## config.mk

```make
export PLATFORM = asap7
export DESIGN_NAME = coin_payout
export DESIGN_NICKNAME = d
export VERILOG_FILES = /design/src/rtl/coin_payout.sv
export SDC_FILE = /design/constraint.sdc
export NUM_CORES = 1
export LEC_CHECK = 0
export BUFFER_PORTS_ARGS = -buffer_cell BUFx2_ASAP7_75t_R
export CAP_MARGIN = 0
export CORE_MARGIN = 1
export CORE_UTILIZATION = 45
export CORNER = TC
export CTS_CLUSTER_SIZE = 16
export DETAILED_ROUTE_END_ITERATION = 7
export MAX_ROUTING_LAYER = M5
export PLACE_DENSITY = 0.69
export SLEW_MARGIN = 20
export SYNTH_ARGS = -nofsm -noshare
export SYNTH_HDL_FRONTEND = slang
export SYNTH_SLANG_ARGS = --single-unit
```

## constraint.sdc

```tcl
# times in ps, capacitances in fF
create_clock -name clk -period 285 [get_ports clk]
set_input_delay 42.75 -clock clk [delete_from_list [all_inputs] [get_ports clk]]
set_output_delay 42.75 -clock clk [all_outputs]
set_load 0.5 [all_outputs]
```

## src/rtl/coin_payout.sv

```systemverilog
`default_nettype none
// ============================================================================
// Module   : coin_payout
// Function : Change/refund payout controller; ejects 1-leu coins first, then
//            50-bani coins, and reports any residual it could not pay.
// Revision : 1.0
// ============================================================================
module coin_payout #(
   parameter int AMT_W     = 4,
   parameter int PULSE_LEN = 4
) (
   input  logic             clk,
   input  logic             rst_n,
   input  logic             req_valid,
   input  logic [AMT_W-1:0] req_amount,
   output logic             req_ready,
   input  logic             mech_busy,
   input  logic             empty_1leu,
   input  logic             empty_50bani,
   output logic             eject_1leu,
   output logic             eject_50bani,
   output logic             done,
   output logic             short,
   output logic [AMT_W-1:0] remaining
);

   typedef enum logic [2:0] {
      S_IDLE   = 3'd0,
      S_SELECT = 3'd1,
      S_EJECT  = 3'd2,
      S_SETTLE = 3'd3,
      S_DONE   = 3'd4
   } state_t;

   localparam logic [3:0] c_pulse_last = 4'(PULSE_LEN - 1);

   state_t           r_state, w_state_nxt;
   logic [AMT_W-1:0] r_remaining, w_remaining_nxt;
   logic             r_short, w_short_nxt;
   logic             r_eject_1leu, w_eject_1leu_nxt;
   logic             r_eject_50bani, w_eject_50bani_nxt;
   logic [3:0]       r_pulse_cnt, w_pulse_cnt_nxt;
   logic             w_ge2, w_ge1;

   assign w_ge2 = |r_remaining[AMT_W-1:1];
   assign w_ge1 = |r_remaining;

   always_ff @(posedge clk or negedge rst_n) begin
      if (!rst_n) begin
         r_state        <= S_IDLE;
         r_remaining    <= '0;
         r_short        <= 1'b0;
         r_eject_1leu   <= 1'b0;
         r_eject_50bani <= 1'b0;
         r_pulse_cnt    <= '0;
      end else begin
         r_state        <= w_state_nxt;
         r_remaining    <= w_remaining_nxt;
         r_short        <= w_short_nxt;
         r_eject_1leu   <= w_eject_1leu_nxt;
         r_eject_50bani <= w_eject_50bani_nxt;
         r_pulse_cnt    <= w_pulse_cnt_nxt;
      end
   end

   always_comb begin
      w_state_nxt        = r_state;
      w_remaining_nxt    = r_remaining;
      w_short_nxt        = r_short;
      w_eject_1leu_nxt   = r_eject_1leu;
      w_eject_50bani_nxt = r_eject_50bani;
      w_pulse_cnt_nxt    = r_pulse_cnt;
      case (r_state)
         S_IDLE: begin
            if (req_valid) begin
               w_remaining_nxt = req_amount;
               w_short_nxt     = 1'b0;
               w_state_nxt     = S_SELECT;
            end
         end
         S_SELECT: begin
            // The amount is debited on the same edge the pulse starts.
            if (w_ge2 && !empty_1leu) begin
               if (!mech_busy) begin
                  w_eject_1leu_nxt = 1'b1;
                  w_remaining_nxt  = r_remaining - AMT_W'(2);
                  w_pulse_cnt_nxt  = '0;
                  w_state_nxt      = S_EJECT;
               end
            end else if (w_ge1 && !empty_50bani) begin
               if (!mech_busy) begin
                  w_eject_50bani_nxt = 1'b1;
                  w_remaining_nxt    = r_remaining - AMT_W'(1);
                  w_pulse_cnt_nxt    = '0;
                  w_state_nxt        = S_EJECT;
               end
            end else begin
               w_short_nxt = w_ge1;
               w_state_nxt = S_DONE;
            end
         end
         S_EJECT: begin
            if (r_pulse_cnt == c_pulse_last) begin
               w_eject_1leu_nxt   = 1'b0;
               w_eject_50bani_nxt = 1'b0;
               w_pulse_cnt_nxt    = '0;
               w_state_nxt        = S_SETTLE;
            end else begin
               w_pulse_cnt_nxt = r_pulse_cnt + 4'd1;
            end
         end
         S_SETTLE: w_state_nxt = S_SELECT;
         S_DONE:   w_state_nxt = S_IDLE;
         default:  w_state_nxt = S_IDLE;
      endcase
   end

   assign req_ready    = (r_state == S_IDLE);
   assign done         = (r_state == S_DONE);
   assign eject_1leu   = r_eject_1leu;
   assign eject_50bani = r_eject_50bani;
   assign short        = r_short;
   assign remaining    = r_remaining;

endmodule
`default_nettype wire

```

# Word level (Yosys, flattened, before mapping)
# Index checks and enable logic that the tools add are counted.
op_classes:
  add_sub_neg: 3
  n_eq_ne: 15
  muxes: 28
  n_reduce_logical: 15
op_table:
  columns: ["operator", "count"]
  rows:
  - ["$mux W4", 9]
  - ["$pmux W4 S2", 2]
  - ["$mux W3", 5]
  - ["$ne A2 B2 Y1 const B", 7]
  - ["$pmux W3 S4", 1]
  - ["$reduce_and A5 Y1", 2]
  - ["$ne A3 B3 Y1 const B", 3]
  - ["$mux W1", 8]
  - ["$reduce_and A4 Y1", 2]
  - ["$eq A3 B2 Y1 const B", 2]
  - ["$pmux W1 S2", 3]
  - ["$add A4 B1 Y4 const B", 1]
  - ["$eq A4 B2 Y1 const B", 1]
  - ["$reduce_and A2 Y1", 2]
  - ["$reduce_bool A2 Y1", 2]
  - ["$reduce_or A4 Y1", 1]
  - ["$sub A4 B1 Y4 const B", 1]
  - ["$sub A4 B2 Y4 const B", 1]
  - ["$eq A3 B1 Y1 const B", 1]
  - ["$eq A3 B3 Y1 const B", 1]
  - ["$logic_not A3 Y1", 1]
  - ["$reduce_or A3 Y1", 1]
  - ["$logic_and A1 B1 Y1", 2]
  - ["$logic_not A1 Y1", 2]
totals:
  ff_bits: 14
  in_bits: 10
  out_inout_bits: 9
  elab_cells: 67

# Longest topological paths before layout
# Gate-level depths: netlist of run 1.
depth:
  depth_word: 5
  ltp_mapped: 5
  mapped_depth_nobuf: 4

# Least setup slack after synthesis of run 1
# No wires, ideal clock.
synth_timing:
  kind: "reg-to-reg"
  from: "register r_remaining[3], in the netlist remaining[3]"
  to: "register r_remaining[1], in the netlist remaining[1]"
  setup_time_ps: 28.2
  t_arrival_ps: 196.2
  t_required_ps: 256.8
  path_slack_ps: 60.6
  stages_incl_launch_ff: 5
  path_buffers: 0
  synth_period_minus_slack_ps: 224.4
  cell_sequence: "DFFASRHQNx1 AO32x1 AO21x1 AO21x1 OAI22x1"
synth_between:
  elab_chain_len: 4
synth_rtl:
  columns: ["item", "line_no", "rtl"]
  rows:
  - ["from (decl)", "38", "logic [AMT_W-1:0] r_remaining, w_remaining_nxt;"]
  - ["from (signal assigned)", "58", "r_remaining <= w_remaining_nxt;"]
  - ["$reduce_or A4 Y1 / $reduce_or A3 Y1 (equally long branches)", "46, 45", null]
  - ["$logic_and A1 B1 Y1, on equally long branches", "90, 83", null]
  - ["$ne A3 B3 Y1 (no source line) / $mux W4 (equally long branches)", null, null]
  - ["$reduce_and A5 Y1 (no source line) / $pmux W4 S2 (equally long branches)", null, null]
# Several ways; a longest one is shown, not always the timed one.
# A chain may end at the register's enable or synchronous reset.

# Worst setup path after layout of run 1
layout_timing:
  from: "register r_state[0]"
  to: "output req_ready"
layout_between:
  elab_chain_len: 1
layout_rtl:
  columns: ["item", "line_no", "rtl"]
  rows:
  - ["from (decl)", "37", "state_t r_state, w_state_nxt;"]
  - ["from (signal assigned)", "57", "r_state <= w_state_nxt;"]
  - ["$logic_not A3 Y1", "118", "assign req_ready = (r_state == S_IDLE);"]
  - ["to (decl)", "16", "output logic req_ready,"]
# Every way passes these cells.

==> report_table.html, run 1 <==
<table>
<tr><th>Metric</th><th>Value</th></tr>
<tr><th colspan="2">Outcome</th></tr>
<tr><td>Result of the run</td><td>finished, final reports clean</td></tr>
<tr><th colspan="2">Place</th></tr>
<tr><td>Detailed-placement wirelength estimate</td><td>between 200 and 250 microns</td></tr>
<tr><td>Routability congestion estimate from global placement</td><td>0.571</td></tr>
<tr><td>Post-placement cell count</td><td>171</td></tr>
<tr><td>Port Buffer Count</td><td>18</td></tr>
<tr><td>Dpl ws</td><td>approximately 52 ps</td></tr>
<tr><th colspan="2">Critical path</th></tr>
<tr><td>CP endpoint kind</td><td>primary output</td></tr>
<tr><td>CP Class</td><td>reg -&gt; out</td></tr>
<tr><td>Req. time, crit path</td><td>about 240 ps</td></tr>
<tr><td>Arrival time reported for the critical path endpoint</td><td>just under 200 ps</td></tr>
<tr><td>CP Max Fanout</td><td>9</td></tr>
<tr><td>Critical path startpoint category</td><td>register</td></tr>
<tr><th colspan="2">Timing</th></tr>
<tr><td>Shortest period the worst path allows</td><td>239 ps</td></tr>
<tr><td>Final setup skew</td><td>~3.5 ps</td></tr>
<tr><td>Post-route fraction of the period consumed by the critical path</td><td>between 80% and 90%</td></tr>
<tr><td>Total negative setup slack</td><td>0 ps</td></tr>
<tr><td>Final setup violation count</td><td>0</td></tr>
<tr><td>Slew margin rel.</td><td>79.1%</td></tr>
<tr><td>Number of failing hold endpoints at the final stage</td><td>0</td></tr>
<tr><td>Number of max-slew violations in the final report</td><td>0</td></tr>
<tr><td>Achievable Freq</td><td>4.18 GHz</td></tr>
<tr><td>Least setup slack across all paths after layout</td><td>around 46 ps</td></tr>
<tr><td>Measured slew at the worst slew-check pin</td><td>between 60 and 70 ps</td></tr>
<tr><td>Worst hold slack after final layout</td><td>12.9 ps</td></tr>
<tr><td>Unrepaired setup endpoints after global routing</td><td>no</td></tr>
<tr><th colspan="2">Routing</th></tr>
<tr><td>M3 Wirelength</td><td>between 100 and 150 microns</td></tr>
<tr><td>Drt initial violations</td><td>48</td></tr>
<tr><td>DRC violation count after routing</td><td>0</td></tr>
<tr><td>Total routed wire length on the M2 layer</td><td>105 microns</td></tr>
<tr><td>Via density per instance</td><td>6.28</td></tr>
<tr><td>Amount of wire on M4 after detailed routing</td><td>~23 microns</td></tr>
<tr><td>Post-route antenna net violation count</td><td>0</td></tr>
<tr><td>Total vias in the final route</td><td>around 1,100</td></tr>
<tr><td>Drt wl/cell</td><td>1.53 microns</td></tr>
<tr><td>Routed wire length</td><td>between 200 and 300 microns</td></tr>
<tr><td>Drt pass-1 iters</td><td>2</td></tr>
<tr><th colspan="2">Pwr</th></tr>
<tr><td>Cell Pwr Density</td><td>about 22,000 mW/mm^2</td></tr>
<tr><td>Seq pwr share</td><td>around 28%</td></tr>
<tr><td>Internal power of the cells</td><td>0.219 mW</td></tr>
<tr><td>Worst IR Drop VDD</td><td>8.23 mV</td></tr>
<tr><td>Comb power frac</td><td>between 60% and 70%</td></tr>
<tr><td>Switching Share</td><td>between 40 and 50%</td></tr>
<tr><td>Leak pwr</td><td>10.9 nW</td></tr>
<tr><td>Clk pwr share</td><td>a little over a tenth</td></tr>
<tr><td>Psw</td><td>between 0.15 and 0.2 mW</td></tr>
<tr><th colspan="2">Die</th></tr>
<tr><td>Die area</td><td>58.2 sq um</td></tr>
<tr><td>Height of the chip</td><td>between 7 and 8 microns</td></tr>
<tr><td>Row Count</td><td>20</td></tr>
<tr><td>Die outline width</td><td>between 7 and 8 microns</td></tr>
<tr><td>CORE AREA</td><td>between 30 and 40 sq um</td></tr>
<tr><td>Initial core utilization</td><td>a little under half</td></tr>
<tr><td>Ports</td><td>19</td></tr>
<tr><th colspan="2">Yosys</th></tr>
<tr><td>Synthesized-area fraction occupied by ao, oa, aoi and oai cells</td><td>between 30% and 40%</td></tr>
<tr><td>Distinct cell type count after synthesis</td><td>32</td></tr>
<tr><td>Synth Register Bits</td><td>14</td></tr>
<tr><td>Synthesized area per cell</td><td>between 0.1 and 0.15 sq um</td></tr>
<tr><td>Count of synthesis-stage warnings from yosys</td><td>1</td></tr>
<tr><td>Synth Instances</td><td>100</td></tr>
<tr><td>Fraction of registers with async set/reset</td><td>100%</td></tr>
<tr><td>Simple-Gate Fraction of Synth Area</td><td>22.3%</td></tr>
<tr><td>Main combinational cell family by area after synthesis</td><td>compound AO/OA/AOI/OAI gates</td></tr>
<tr><td>Portion of the post-synthesis area used by sequential elements</td><td>37.2%</td></tr>
<tr><td>Post-synth design cell area</td><td>14.3 sq um</td></tr>
<tr><td>Top_reg_cell synth</td><td>DFFASRHQNx1</td></tr>
<tr><td>Post-synthesis adder-cell area fraction</td><td>0%</td></tr>
<tr><td>Synthesized-area fraction occupied by xor and xnor cells</td><td>0%</td></tr>
<tr><th colspan="2">Clock network</th></tr>
<tr><td>Number of buffers created by CTS</td><td>3</td></tr>
<tr><td>Number of gates resized after CTS</td><td>0</td></tr>
<tr><td>CTS root buffer</td><td>BUFx2</td></tr>
<tr><td>Clock transition at the register clock pins on the worst setup and hold paths after CTS</td><td>approximately 27 ps</td></tr>
<tr><td>Clock latency at the later pin of the worst-skew pair</td><td>43 ps</td></tr>
<tr><td>Setup fix buffers added after clock tree synthesis</td><td>0</td></tr>
<tr><td>Clock Path Buffers</td><td>2</td></tr>
<tr><td>Level count of the clock H-tree</td><td>1</td></tr>
<tr><td>Sinks on the clock net</td><td>14</td></tr>
<tr><td>CTS tree</td><td>built</td></tr>
<tr><td>Hold bufs inserted after CTS</td><td>1</td></tr>
<tr><th colspan="2">Global route</th></tr>
<tr><td>Pin count of the biggest net entering global routing</td><td>15</td></tr>
<tr><td>First-pass GRT wire length</td><td>~460 microns</td></tr>
<tr><td>GR Util All Layers</td><td>under 10%</td></tr>
<tr><td>Number of global-route vias before repair</td><td>about 1,000</td></tr>
<tr><td>Congestion Overflow GR</td><td>0</td></tr>
<tr><th colspan="2">Cells and area</th></tr>
<tr><td>Post-layout util</td><td>between 50% and 60%</td></tr>
<tr><td>Fillcell total</td><td>166</td></tr>
<tr><td>Count of antenna diodes in the layout</td><td>0</td></tr>
<tr><td>Layout Area Growth over Synthesis</td><td>23.4%</td></tr>
<tr><td>Layout cell share with drive strength beyond 1</td><td>a little over a third</td></tr>
<tr><td>Number of standard cells in the layout, taps in and fillers out</td><td>roughly 180</td></tr>
<tr><td>Post-layout net count</td><td>about 150</td></tr>
<tr><th colspan="2">Run</th></tr>
<tr><td>Max-cap viol count</td><td>0</td></tr>
<tr><th colspan="2">Min path</th></tr>
<tr><td>Hold WC Path Type</td><td>in -&gt; async</td></tr>
</table>
## worst paths after layout
path | start | to | slack, ps | cells after the start
min reg2reg | short | short | 56 | 1
min | rst_n | remaining[2] | 13 | 2
min in group clk | req_amount[2] | remaining[2] | 26 | 3
max reg2reg | r_state[2] | remaining[0] | 49 | 4
max | r_state[0] | req_ready | 46 | 3
max in group asynchronous | rst_n | r_pulse_cnt[0] | 250 | 2
## layout by cell type (no fill, tap or decap), drive strengths merged
master,n
AO221,1
AO22,2
AOI211,3
DFFASRHQN,14
AO32,1
AND2,4
NOR2,2
INV,14
OR3,4
AND4,7
OAI22,3
OA22,1
NOR3,1
OA21,5
OA211,1
OA31,1
AND3,6
OR4,1
BUF,26
AO211,2
NAND2,6
OAI21,4
TIEHI,14
AOI21,2
AO31,1
OR2,2
AOI22,1
AO21,7
## flip-flops by register name, indices dropped and copies added, names as in the netlist
| signal | cells |
|---|---|
| eject_1leu | 1 |
| eject_50bani | 1 |
| r_pulse_cnt | 4 |
| r_state | 3 |
| remaining | 4 |
| short | 1 |
## critical path: stages (launching register included)
cell	delay (ps)
DFFASRHQNx1	71
BUFx3	34
AND3x1	29
BUFx2	19
## routing by layer
metal	up-vias	share of wire [%]	GRT usage (%)
M1	420	-	-
M2	602	39	14.5
M3	68	48	11.3
M4	15	8.5	1.55
M5	0	3.7	2.53
M6	0	0	-
M7	-	0	-
## metrics by stage
step,cell area [sq um],total power [mW]
floorplan,14.8,0.314
global placement,17.1,0.347
detailed placement,17.1,0.349
CTS,17.6,0.391
global route,17.6,0.406
finish,17.6,0.391
## cell type report
cell class | instances | area [sq um] | share of cell area [%]
Inverter | 14 | 0.642 | 3.64
Tap cell | 40 | 1.17 | 6.62
Tie cell | 14 | 0.612 | 3.48
Sequential cell | 14 | 5.31 | 30.1
Timing Repair Buffer | 22 | 1.65 | 9.35
Multi-Input combinational cell | 68 | 7.84 | 44.5
Clock buffer | 4 | 0.394 | 2.24
## kinds of logic after synthesis
group                  count (synthesis)
AO/OA/AOI/OAI                         35
buffers and inverters                 17
flip-flops                            14
other                                  1
AND/OR/NAND/NOR                       33
## synth_stat cells (all sizes together), types with 3 or more instances
library cell | n | area [sq um]
AND2 | 4 | 0.408
AND3 | 6 | 0.525
AND4 | 7 | 0.744
AO21 | 7 | 0.627
AOI211 | 3 | 0.525
BUF | 3 | 0.437
DFFASRHQN | 14 | 5.31
INV | 14 | 0.642
NAND2 | 6 | 0.525
OA21 | 5 | 0.510
OAI21 | 4 | 0.467
OAI22 | 3 | 0.437
OR3 | 4 | 0.350
## power by group through the flow
stage / combinational [mW] / sequential (mW) / clock, mW
4_1_cts: 0.239 / 0.110 / 0.0429
3_5_place_dp: 0.238 / 0.111 / 0
6_report: 0.239 / 0.110 / 0.0423
5_1_grt: 0.250 / 0.111 / 0.0445
3_3_place_gp: 0.237 / 0.111 / 0
2_1_floorplan: 0.207 / 0.107 / 0
No activity file was read; power rests on OpenSTA's default activity.
==> run 2, diff against run 1 <==
--- a/config.mk
+++ b/config.mk
@@ -5,6 +5,7 @@
 export SDC_FILE = /design/constraint.sdc
 export NUM_CORES = 1
 export LEC_CHECK = 0
+export ABC_AREA = 1
 export BUFFER_PORTS_ARGS = -buffer_cell BUFx2_ASAP7_75t_R
 export CAP_MARGIN = 0
 export CORE_MARGIN = 1
@@ -13,7 +14,7 @@
 export CTS_CLUSTER_SIZE = 16
 export DETAILED_ROUTE_END_ITERATION = 7
 export MAX_ROUTING_LAYER = M5
-export PLACE_DENSITY = 0.69
+export PLACE_DENSITY = 0.7
 export SLEW_MARGIN = 20
 export SYNTH_ARGS = -nofsm -noshare
 export SYNTH_HDL_FRONTEND = slang
==> constraint.sdc (replaced) <==
# times in ps, capacitances in fF
create_clock -name clk -period 200 [get_ports clk]
set_input_delay 30 -clock clk [delete_from_list [all_inputs] [get_ports clk]]
set_output_delay 30 -clock clk [all_outputs]
set_load 0.5 [all_outputs]
==> report_table.html, run 2 <==
<table>
<tr><th>Metric</th><th>Value</th></tr>
<tr><th colspan="2">Yosys</th></tr>
<tr><td>Top_reg_cell synth</td><td>DFFASRHQNx1 (unchanged)</td></tr>
<tr><td>Portion of synthesized cell area occupied by the leading cell type</td><td>33.1% (was 37.2%)</td></tr>
<tr><td>Portion of the post-synthesis area used by sequential elements</td><td>33.1% (was 37.2%)</td></tr>
<tr><td>Largest area contributor in the netlist</td><td>DFFASRHQNx1 (unchanged)</td></tr>
<tr><td>Top post-synthesis cells by area</td><td>DFFASRHQNx1 (33%), OAI21x1 (12%), NAND2x1 (7.6%), NAND3x1 (6.0%), AOI21x1 (4.4%) (was DFFASRHQNx1 (37%), INVx1 (4.0%), AND3x1 (3.7%), AO21x1 (3.7%), AOI211x1 (3.7%))</td></tr>
<tr><td>Synth Instances</td><td>120 (was 100)</td></tr>
<tr><td>Synthesized area per cell</td><td>0.134 sq um (was 0.143 sq um)</td></tr>
<tr><td>List of most frequent post-synthesis cells</td><td>INVx1 (16), OAI21x1 (16), DFFASRHQNx1 (14), NAND2x1 (14) (was DFFASRHQNx1 (14), INVx1 (13), AND3x1 (6), AO21x1 (6), NAND2x1 (6))</td></tr>
<tr><td>Count of synthesis-stage warnings from yosys</td><td>1 (unchanged)</td></tr>
<tr><td>Fraction of registers with async set/reset</td><td>100% (unchanged)</td></tr>
<tr><td>Post-synth design cell area</td><td>16.0 sq um (was 14.3 sq um)</td></tr>
<tr><td>Distinct cell type count after synthesis</td><td>26 (was 32)</td></tr>
<tr><td>Synth Register Bits</td><td>14 (unchanged)</td></tr>
<tr><th colspan="2">Routing</th></tr>
<tr><td>Total vias in the final route</td><td>1,368 (was 1,105)</td></tr>
<tr><td>Post-route antenna net violation count</td><td>0 (unchanged)</td></tr>
<tr><td>Via density per instance</td><td>5.49 (was 6.28)</td></tr>
<tr><td>Drt wl/cell</td><td>1.48 microns (was 1.53 microns)</td></tr>
<tr><td>DRC violation count after routing</td><td>0 (unchanged)</td></tr>
<tr><td>Drt pass-1 iters</td><td>2 (unchanged)</td></tr>
<tr><td>Drt initial violations</td><td>18 (was 48)</td></tr>
<tr><td>Routed wire length</td><td>369 microns (was 270 microns)</td></tr>
<tr><th colspan="2">Die</th></tr>
<tr><td>Initial core utilization</td><td>47.6% (was 47.5%)</td></tr>
<tr><td>Row Count</td><td>21 (was 20)</td></tr>
<tr><td>CORE AREA</td><td>33.7 sq um (was 30.0 sq um)</td></tr>
<tr><td>Die outline width</td><td>7.97 microns (was 7.63 microns)</td></tr>
<tr><td>Die area</td><td>63.5 sq um (was 58.2 sq um)</td></tr>
<tr><td>Ports</td><td>19 (unchanged)</td></tr>
<tr><td>Height of the chip</td><td>7.97 microns (was 7.63 microns)</td></tr>
<tr><th colspan="2">Timing</th></tr>
<tr><td>Number of max-slew violations in the final report</td><td>0 (unchanged)</td></tr>
<tr><td>Unrepaired setup endpoints after global routing</td><td>yes (was no)</td></tr>
<tr><td>Final setup skew</td><td>3.78 ps (was 3.49 ps)</td></tr>
<tr><td>Least setup slack across all paths after layout</td><td>-36.2 ps (was 45.6 ps)</td></tr>
<tr><td>Final setup violation count</td><td>17 (was 0)</td></tr>
<tr><td>Post-route fraction of the period consumed by the critical path</td><td>118%</td></tr>
<tr><td>Measured slew at the worst slew-check pin</td><td>65.0 ps (was 66.8 ps)</td></tr>
<tr><td>Shortest period the worst path allows</td><td>between 200 and 250 ps</td></tr>
<tr><td>Total negative setup slack</td><td>-481 ps (was 0 ps)</td></tr>
<tr><td>Slew margin rel.</td><td>79.7% (was 79.1%)</td></tr>
<tr><td>Number of failing hold endpoints at the final stage</td><td>0 (unchanged)</td></tr>
<tr><td>Achievable Freq</td><td>between 4 and 5 GHz</td></tr>
<tr><th colspan="2">Global route</th></tr>
<tr><td>Pin count of the biggest net entering global routing</td><td>15 (unchanged)</td></tr>
<tr><td>GR Util All Layers</td><td>10.3% (was 7.90%)</td></tr>
<tr><td>Number of global-route vias before repair</td><td>1,353 (was 1,011)</td></tr>
<tr><td>First-pass GRT wire length</td><td>605 microns (was 458 microns)</td></tr>
<tr><td>Congestion Overflow GR</td><td>0 (unchanged)</td></tr>
<tr><th colspan="2">Cells and area</th></tr>
<tr><td>Layout Area Growth over Synthesis</td><td>53.9% (was 23.4%)</td></tr>
<tr><td>Post-layout net count</td><td>218 (was 147)</td></tr>
<tr><td>Commonest cells after routing, fill and taps aside</td><td>BUFx3 (55), BUFx2 (17), OAI21x1 (16) (was BUFx2 (22), DFFASRHQNx1 (14), TIEHIx1 (14))</td></tr>
<tr><td>Post-layout util</td><td>73.2% (was 58.6%)</td></tr>
<tr><td>Layout cell share with drive strength beyond 1</td><td>52.2% (was 36.0%)</td></tr>
<tr><td>Number of standard cells in the layout, taps in and fillers out</td><td>249 (was 176)</td></tr>
<tr><td>Fillcell total</td><td>163 (was 166)</td></tr>
<tr><td>Most common cell after layout, fill and taps aside</td><td>BUFx3 (was BUFx2)</td></tr>
<tr><td>Count of antenna diodes in the layout</td><td>0 (unchanged)</td></tr>
<tr><th colspan="2">Place</th></tr>
<tr><td>Routability congestion estimate from global placement</td><td>0.558 (was 0.571)</td></tr>
<tr><td>Detailed-placement wirelength estimate</td><td>282 microns (was 213 microns)</td></tr>
<tr><td>Post-placement cell count</td><td>226 (was 171)</td></tr>
<tr><td>Port Buffer Count</td><td>18 (unchanged)</td></tr>
<tr><th colspan="2">Critical path</th></tr>
<tr><td>Cells along the critical path</td><td>NAND2x2, BUFx6f, NOR2x2, BUFx3 (was BUFx3, AND3x1, BUFx2)</td></tr>
<tr><td>Combined buffer and inverter count along the critical path</td><td>2 (unchanged)</td></tr>
<tr><td>Critical R2R Launch</td><td>remaining[1] (was r_state[2])</td></tr>
<tr><td>CP endpoint kind</td><td>primary output (unchanged)</td></tr>
<tr><td>Worst setup path startpoint</td><td>r_state[1] (was r_state[0])</td></tr>
<tr><td>CP Max Fanout</td><td>4 (was 9)</td></tr>
<tr><td>CP Class</td><td>reg -&gt; out (unchanged)</td></tr>
<tr><td>Arrival time reported for the critical path endpoint</td><td>206 ps (was 197 ps)</td></tr>
<tr><td>Slowest stage delay, CP</td><td>81 ps (was 71 ps)</td></tr>
<tr><td>Critical Path Slowest Stage Cell</td><td>DFFASRHQNx1 (unchanged)</td></tr>
<tr><td>Req. time, crit path</td><td>170 ps (was 242 ps)</td></tr>
<tr><td>Critical path startpoint category</td><td>register (unchanged)</td></tr>
<tr><td>Worst R2R Path Depth</td><td>7 (was 4)</td></tr>
<tr><td>Cell type group with the largest total delay on the critical path</td><td>flip-flops (unchanged)</td></tr>
<tr><td>Number of stages on the worst setup path</td><td>4 (was 3)</td></tr>
<tr><th colspan="2">Pwr</th></tr>
<tr><td>Cell Pwr Density</td><td>37,300 mW/mm^2 (was 22,200 mW/mm^2)</td></tr>
<tr><td>Leak pwr</td><td>19.9 nW (was 10.9 nW)</td></tr>
<tr><td>Worst IR Drop VDD</td><td>9.31 mV (was 8.23 mV)</td></tr>
<tr><td>Design Power</td><td>0.920 mW (was 0.391 mW)</td></tr>
<tr><th colspan="2">Clock network</th></tr>
<tr><td>Clock Path Buffers</td><td>2 (unchanged)</td></tr>
<tr><td>CTS tree</td><td>built (unchanged)</td></tr>
<tr><td>CTS root buffer</td><td>BUFx2 (unchanged)</td></tr>
<tr><td>Clock latency at the later pin of the worst-skew pair</td><td>43 ps (about the same)</td></tr>
<tr><td>Sinks on the clock net</td><td>14 (unchanged)</td></tr>
<tr><td>Clock transition at the register clock pins on the worst setup and hold paths after CTS</td><td>28 ps (was 27 ps)</td></tr>
<tr><td>Level count of the clock H-tree</td><td>1 (unchanged)</td></tr>
<tr><td>Number of buffers created by CTS</td><td>3 (unchanged)</td></tr>
<tr><th colspan="2">Outcome</th></tr>
<tr><td>Result of the run</td><td>finished, violations left (was finished, final reports clean)</td></tr>
<tr><td>Violated checks</td><td>negative setup slack</td></tr>
<tr><th colspan="2">Run</th></tr>
<tr><td>Max-cap viol count</td><td>0 (unchanged)</td></tr>
<tr><th colspan="2">Min path</th></tr>
<tr><td>Hold WC Path Type</td><td>in -&gt; async (unchanged)</td></tr>
</table>
-- run 2: kinds of logic (layout without fill, tap and decap cells) --
family	after synthesis	in the layout	share of synthesized area [%]
and+or+nand+nor	43	43	30.1
AOI/OAI and AO/OA	35	35	25.3
buffers and inverters	25	99	9.19
DFF	14	14	33.1
xor gates and xnor gates	2	2	2.00
other	1	14	0.273
-- run 2: final timing paths --
check                          endpoint  slack (ps)
max                           req_ready         -36
min                          eject_1leu         0.6
max reg2reg                       short         -36
min reg2reg                eject_50bani          65
max in group asynchronous    r_state[0]         177
min in group clk           remaining[0]           5
-- run 2: stage by stage --
step / worst slack (ps) / cell area (sq um) / hold WS [ps]
3_5_place_dp: -31.4 / 22.0 / 38.9
5_1_grt: -41.9 / 24.7 / 1.43
6_report: -36.2 / 24.7 / 0.571
3_3_place_gp: -27.2 / 22.0 / 39.1
4_1_cts: -35.2 / 24.0 / 2.70
2_1_floorplan: -47.6 / 16.7 / 8.84
-- run 2: where the power goes --
group / internal [mW] / switching, mW
clock: 0.0321 / 0.0279
sequential: 0.132 / 0.0322
combinational: 0.354 / 0.342
-- run 2: repair_timing --
| item | 4_1_cts | 5_1_grt |
|---|---|---|
| setup buffers | 13 | 6 |
| resized for setup | 14 | 5 |
| pin swaps | 7 | 3 |
| endpoints found under the setup margin | 18 | 19 |
| hold buffers | 1 | 0 |
| endpoints found under the hold margin | 14 | 0 |
-- run 2: final cells by class --
type	instances	area (sq um)	area share [%]
multi-input cells	80	9.51	38.6
well taps	42	1.22	4.97
inverters	22	1.20	4.85
flip-flops and latches	14	5.31	21.5
clock buffers	4	0.394	1.60
tie cells	14	0.612	2.48
repair buffers	73	6.42	26.0
-- run 2: routing by layer --
layer / wire, microns / part of all wire, % / global-route usage, %
M5: 7 / 1.9 / 1.80
M3: 207 / 56 / 18.1
M4: 24 / 6.5 / 1.71
M6: 0 / 0 / -
M2: 130 / 35 / 16.2
M7: 0 / 0 / -
-- run 2: worst reg2reg max path: cells and delay by family (launching register included) --
family | cells | stage delay [ps]
flip-flops | 1 | 69
AO/OA/AOI/OAI | 3 | 66
buffers and inverters | 1 | 27
AND/OR/NAND/NOR | 3 | 56
==> run 3, diff against run 2 <==
--- a/config.mk
+++ b/config.mk
@@ -8,11 +8,11 @@
 export ABC_AREA = 1
 export BUFFER_PORTS_ARGS = -buffer_cell BUFx2_ASAP7_75t_R
 export CAP_MARGIN = 0
-export CORE_MARGIN = 1
 export CORE_UTILIZATION = 45
 export CORNER = TC
 export CTS_CLUSTER_SIZE = 16
 export DETAILED_ROUTE_END_ITERATION = 7
+export GPL_TIMING_DRIVEN = 0
 export MAX_ROUTING_LAYER = M5
 export PLACE_DENSITY = 0.7
 export SLEW_MARGIN = 20
==> report_table.html, run 3 (same netlist as run 2, synthesis figures left out) <==
<table>
<tr><th>Metric</th><th>Value</th></tr>
<tr><th colspan="2">Timing</th></tr>
<tr><td>Measured slew at the worst slew-check pin</td><td>65.9 ps (was 65.0 ps)</td></tr>
<tr><td>Total negative setup slack</td><td>-430 ps (was -481 ps)</td></tr>
<tr><td>Slew margin rel.</td><td>79.4% (was 79.7%)</td></tr>
<tr><td>Achievable Freq</td><td>4.28 GHz (was 4.23 GHz)</td></tr>
<tr><td>Unrepaired setup endpoints after global routing</td><td>yes (unchanged)</td></tr>
<tr><td>Final setup skew</td><td>3.33 ps (was 3.78 ps)</td></tr>
<tr><td>Final setup violation count</td><td>18 (was 17)</td></tr>
<tr><td>Least setup slack across all paths after layout</td><td>-33.7 ps (was -36.2 ps)</td></tr>
<tr><td>Post-route fraction of the period consumed by the critical path</td><td>117% (was 118%)</td></tr>
<tr><td>Number of max-slew violations in the final report</td><td>0 (unchanged)</td></tr>
<tr><td>Shortest period the worst path allows</td><td>234 ps (was 236 ps)</td></tr>
<tr><td>Number of failing hold endpoints at the final stage</td><td>0 (unchanged)</td></tr>
<tr><th colspan="2">Run</th></tr>
<tr><td>Max-cap viol count</td><td>0 (unchanged)</td></tr>
<tr><th colspan="2">Routing</th></tr>
<tr><td>DRC violation count after routing</td><td>0 (unchanged)</td></tr>
<tr><td>Via density per instance</td><td>5.51 (was 5.49)</td></tr>
<tr><td>Total vias in the final route</td><td>1,333 (was 1,368)</td></tr>
<tr><td>Drt pass-1 iters</td><td>2 (unchanged)</td></tr>
<tr><td>Drt wl/cell</td><td>1.40 microns (was 1.48 microns)</td></tr>
<tr><td>Post-route antenna net violation count</td><td>0 (unchanged)</td></tr>
<tr><td>Routed wire length</td><td>339 microns (was 369 microns)</td></tr>
<tr><td>Drt initial violations</td><td>23 (was 18)</td></tr>
<tr><th colspan="2">Critical path</th></tr>
<tr><td>Arrival time reported for the critical path endpoint</td><td>260 ps (was 206 ps)</td></tr>
<tr><td>CP Max Fanout</td><td>6 (was 4)</td></tr>
<tr><td>CP Class</td><td>reg -&gt; reg (was reg -&gt; out)</td></tr>
<tr><td>CP endpoint kind</td><td>register (was primary output)</td></tr>
<tr><td>Critical path startpoint category</td><td>register (unchanged)</td></tr>
<tr><td>Req. time, crit path</td><td>227 ps (was 170 ps)</td></tr>
<tr><td>Reg-to-reg setup timing slack</td><td>-34 ps (was -36 ps)</td></tr>
<tr><th colspan="2">Clock network</th></tr>
<tr><td>Level count of the clock H-tree</td><td>1 (unchanged)</td></tr>
<tr><td>Clock Path Buffers</td><td>2 (unchanged)</td></tr>
<tr><td>Number of buffers created by CTS</td><td>3 (unchanged)</td></tr>
<tr><td>Clock latency at the later pin of the worst-skew pair</td><td>43 ps (about the same)</td></tr>
<tr><td>Sinks on the clock net</td><td>14 (unchanged)</td></tr>
<tr><td>CTS root buffer</td><td>BUFx2 (unchanged)</td></tr>
<tr><td>Clock transition at the register clock pins on the worst setup and hold paths after CTS</td><td>28 ps (about the same)</td></tr>
<tr><td>CTS tree</td><td>built (unchanged)</td></tr>
<tr><th colspan="2">Die</th></tr>
<tr><td>Die area</td><td>63.5 sq um (unchanged)</td></tr>
<tr><td>Height of the chip</td><td>7.97 microns (unchanged)</td></tr>
<tr><td>Ports</td><td>19 (unchanged)</td></tr>
<tr><td>Row Count</td><td>21 (unchanged)</td></tr>
<tr><td>Initial core utilization</td><td>47.6% (unchanged)</td></tr>
<tr><td>CORE AREA</td><td>33.7 sq um (unchanged)</td></tr>
<tr><td>Die outline width</td><td>7.97 microns (unchanged)</td></tr>
<tr><th colspan="2">Global route</th></tr>
<tr><td>Pin count of the biggest net entering global routing</td><td>15 (unchanged)</td></tr>
<tr><td>Number of global-route vias before repair</td><td>1,298 (was 1,353)</td></tr>
<tr><td>Congestion Overflow GR</td><td>0 (unchanged)</td></tr>
<tr><td>M3 layer usage reported by global route</td><td>14.9% (was 18.1%)</td></tr>
<tr><td>M2 layer usage reported by global route</td><td>15.7% (was 16.2%)</td></tr>
<tr><td>GR Util All Layers</td><td>9.05% (was 10.3%)</td></tr>
<tr><td>Layer with the highest usage</td><td>M2 (was M3)</td></tr>
<tr><td>M4 track demand over resource</td><td>1.50% (was 1.71%)</td></tr>
<tr><td>First-pass GRT wire length</td><td>551 microns (was 605 microns)</td></tr>
<tr><th colspan="2">Cells and area</th></tr>
<tr><td>Fillcell total</td><td>158 (was 163)</td></tr>
<tr><td>Post-layout instance area</td><td>24.4 sq um (was 24.7 sq um)</td></tr>
<tr><td>Number of standard cells in the layout, taps in and fillers out</td><td>242 (was 249)</td></tr>
<tr><td>Most common cell after layout, fill and taps aside</td><td>BUFx3 (unchanged)</td></tr>
<tr><td>Post-layout util</td><td>72.4% (was 73.2%)</td></tr>
<tr><td>Count of antenna diodes in the layout</td><td>0 (unchanged)</td></tr>
<tr><td>Commonest cells after routing, fill and taps aside</td><td>BUFx3 (37), BUFx2 (19), OAI21x1 (16) (was BUFx3 (55), BUFx2 (17), OAI21x1 (16))</td></tr>
<tr><td>Post-layout net count</td><td>211 (was 218)</td></tr>
<tr><td>Layout cell share with drive strength beyond 1</td><td>50.0% (was 52.2%)</td></tr>
<tr><td>Layout Area Growth over Synthesis</td><td>52.1% (was 53.9%)</td></tr>
<tr><th colspan="2">Place</th></tr>
<tr><td>Area post-placement</td><td>19.2 sq um (was 22.0 sq um)</td></tr>
<tr><td>Routability congestion estimate from global placement</td><td>0.507 (was 0.558)</td></tr>
<tr><td>Post-placement cell count</td><td>193 (was 226)</td></tr>
<tr><td>Detailed-placement wirelength estimate</td><td>227 microns (was 282 microns)</td></tr>
<tr><td>Port Buffer Count</td><td>18 (unchanged)</td></tr>
<tr><th colspan="2">Pwr</th></tr>
<tr><td>Leak pwr</td><td>20.1 nW (was 19.9 nW)</td></tr>
<tr><td>Worst IR Drop VDD</td><td>10.2 mV (was 9.31 mV)</td></tr>
<tr><td>Cell Pwr Density</td><td>37,300 mW/mm^2 (about the same)</td></tr>
<tr><th colspan="2">Outcome</th></tr>
<tr><td>Result of the run</td><td>finished, violations left (unchanged)</td></tr>
<tr><td>Violated checks</td><td>negative setup slack (unchanged)</td></tr>
<tr><th colspan="2">Min path</th></tr>
<tr><td>Hold WC Path Type</td><td>in -&gt; async (unchanged)</td></tr>
</table>
==> run 3: cell count changes in the layout (fill, tap and decap cells not counted), sizes merged <==
| cell | change |
|---|---|
| BUF | -7 |
==> run 3: repair_timing <==
action | 4_1_cts | 5_1_grt
setup buffers | 33 | 11
hold buffers | 1 | 0
setup endpoints to repair | 19 | 19
endpoints found under the hold margin | 14 | 0
cloned | 1 | 0
resized for setup | 19 | 8
pin swaps | 16 | 8
==> run 3: final timing paths <==
kind / startpoint / end / cells past startpoint
min in group clk: req_amount[1] / remaining[1] / 3
min reg2reg: r_pulse_cnt[2] / r_pulse_cnt[2] / 1
min: rst_n / remaining[0] / 2
max: r_state[2] / remaining[0] / 8
max reg2reg: r_state[2] / remaining[0] / 8
max in group asynchronous: rst_n / r_state[1] / 2
==> run 3: power breakdown <==
part           switching [mW]  total, mW  leakage, nW  internal, mW
clock                  0.0287     0.0608        0.443        0.0321
sequential             0.0257      0.157         2.33         0.132
combinational           0.340      0.692         17.4         0.352
==> run 3: metrics by stage <==
| stage | power (mW) | setup WS, ps | hold WS [ps] |
|---|---|---|---|
| 6_report | 0.910 | -33.7 | 1.55 |
| 5_1_grt | 0.942 | -40.4 | 2.30 |
| 4_1_cts | 0.848 | -34.7 | 2.27 |
| 3_5_place_dp | 0.623 | -61.0 | 39.7 |
| 3_3_place_gp | 0.616 | -58.1 | 39.0 |
| 2_1_floorplan | 0.556 | -47.6 | 8.84 |
==> run 3: area by class of cell <==
class | count | area (sq um) | area share, %
inverters | 22 | 1.25 | 5.14
flip-flops and latches | 14 | 5.31 | 21.8
well taps | 42 | 1.22 | 5.02
multi-input cells | 80 | 9.32 | 38.2
repair buffers | 63 | 5.83 | 23.9
plain buffers | 3 | 0.437 | 1.79
clock buffers | 4 | 0.394 | 1.61
tie cells | 14 | 0.612 | 2.51
==> run 3: critical path: stages, from the launching register on <==
cell and delay (ps):
DFFASRHQNx1 63, BUFx6f 24, NAND2x2 18, NOR2x2 26
BUFx6f 27, OA21x2 24, INVx2 10, NAND2x1 9
OAI21x1 13
==> run 3: routing by layer <==
metal | share of wire (%) | up-vias | wire, microns
M6 | 0 | 0 | 0
M4 | 7.1 | 10 | 24
M3 | 52 | 65 | 176
M5 | 1.2 | 0 | 4
M2 | 39 | 726 | 132
M7 | 0 | - | 0
M1 | - | 532 | -
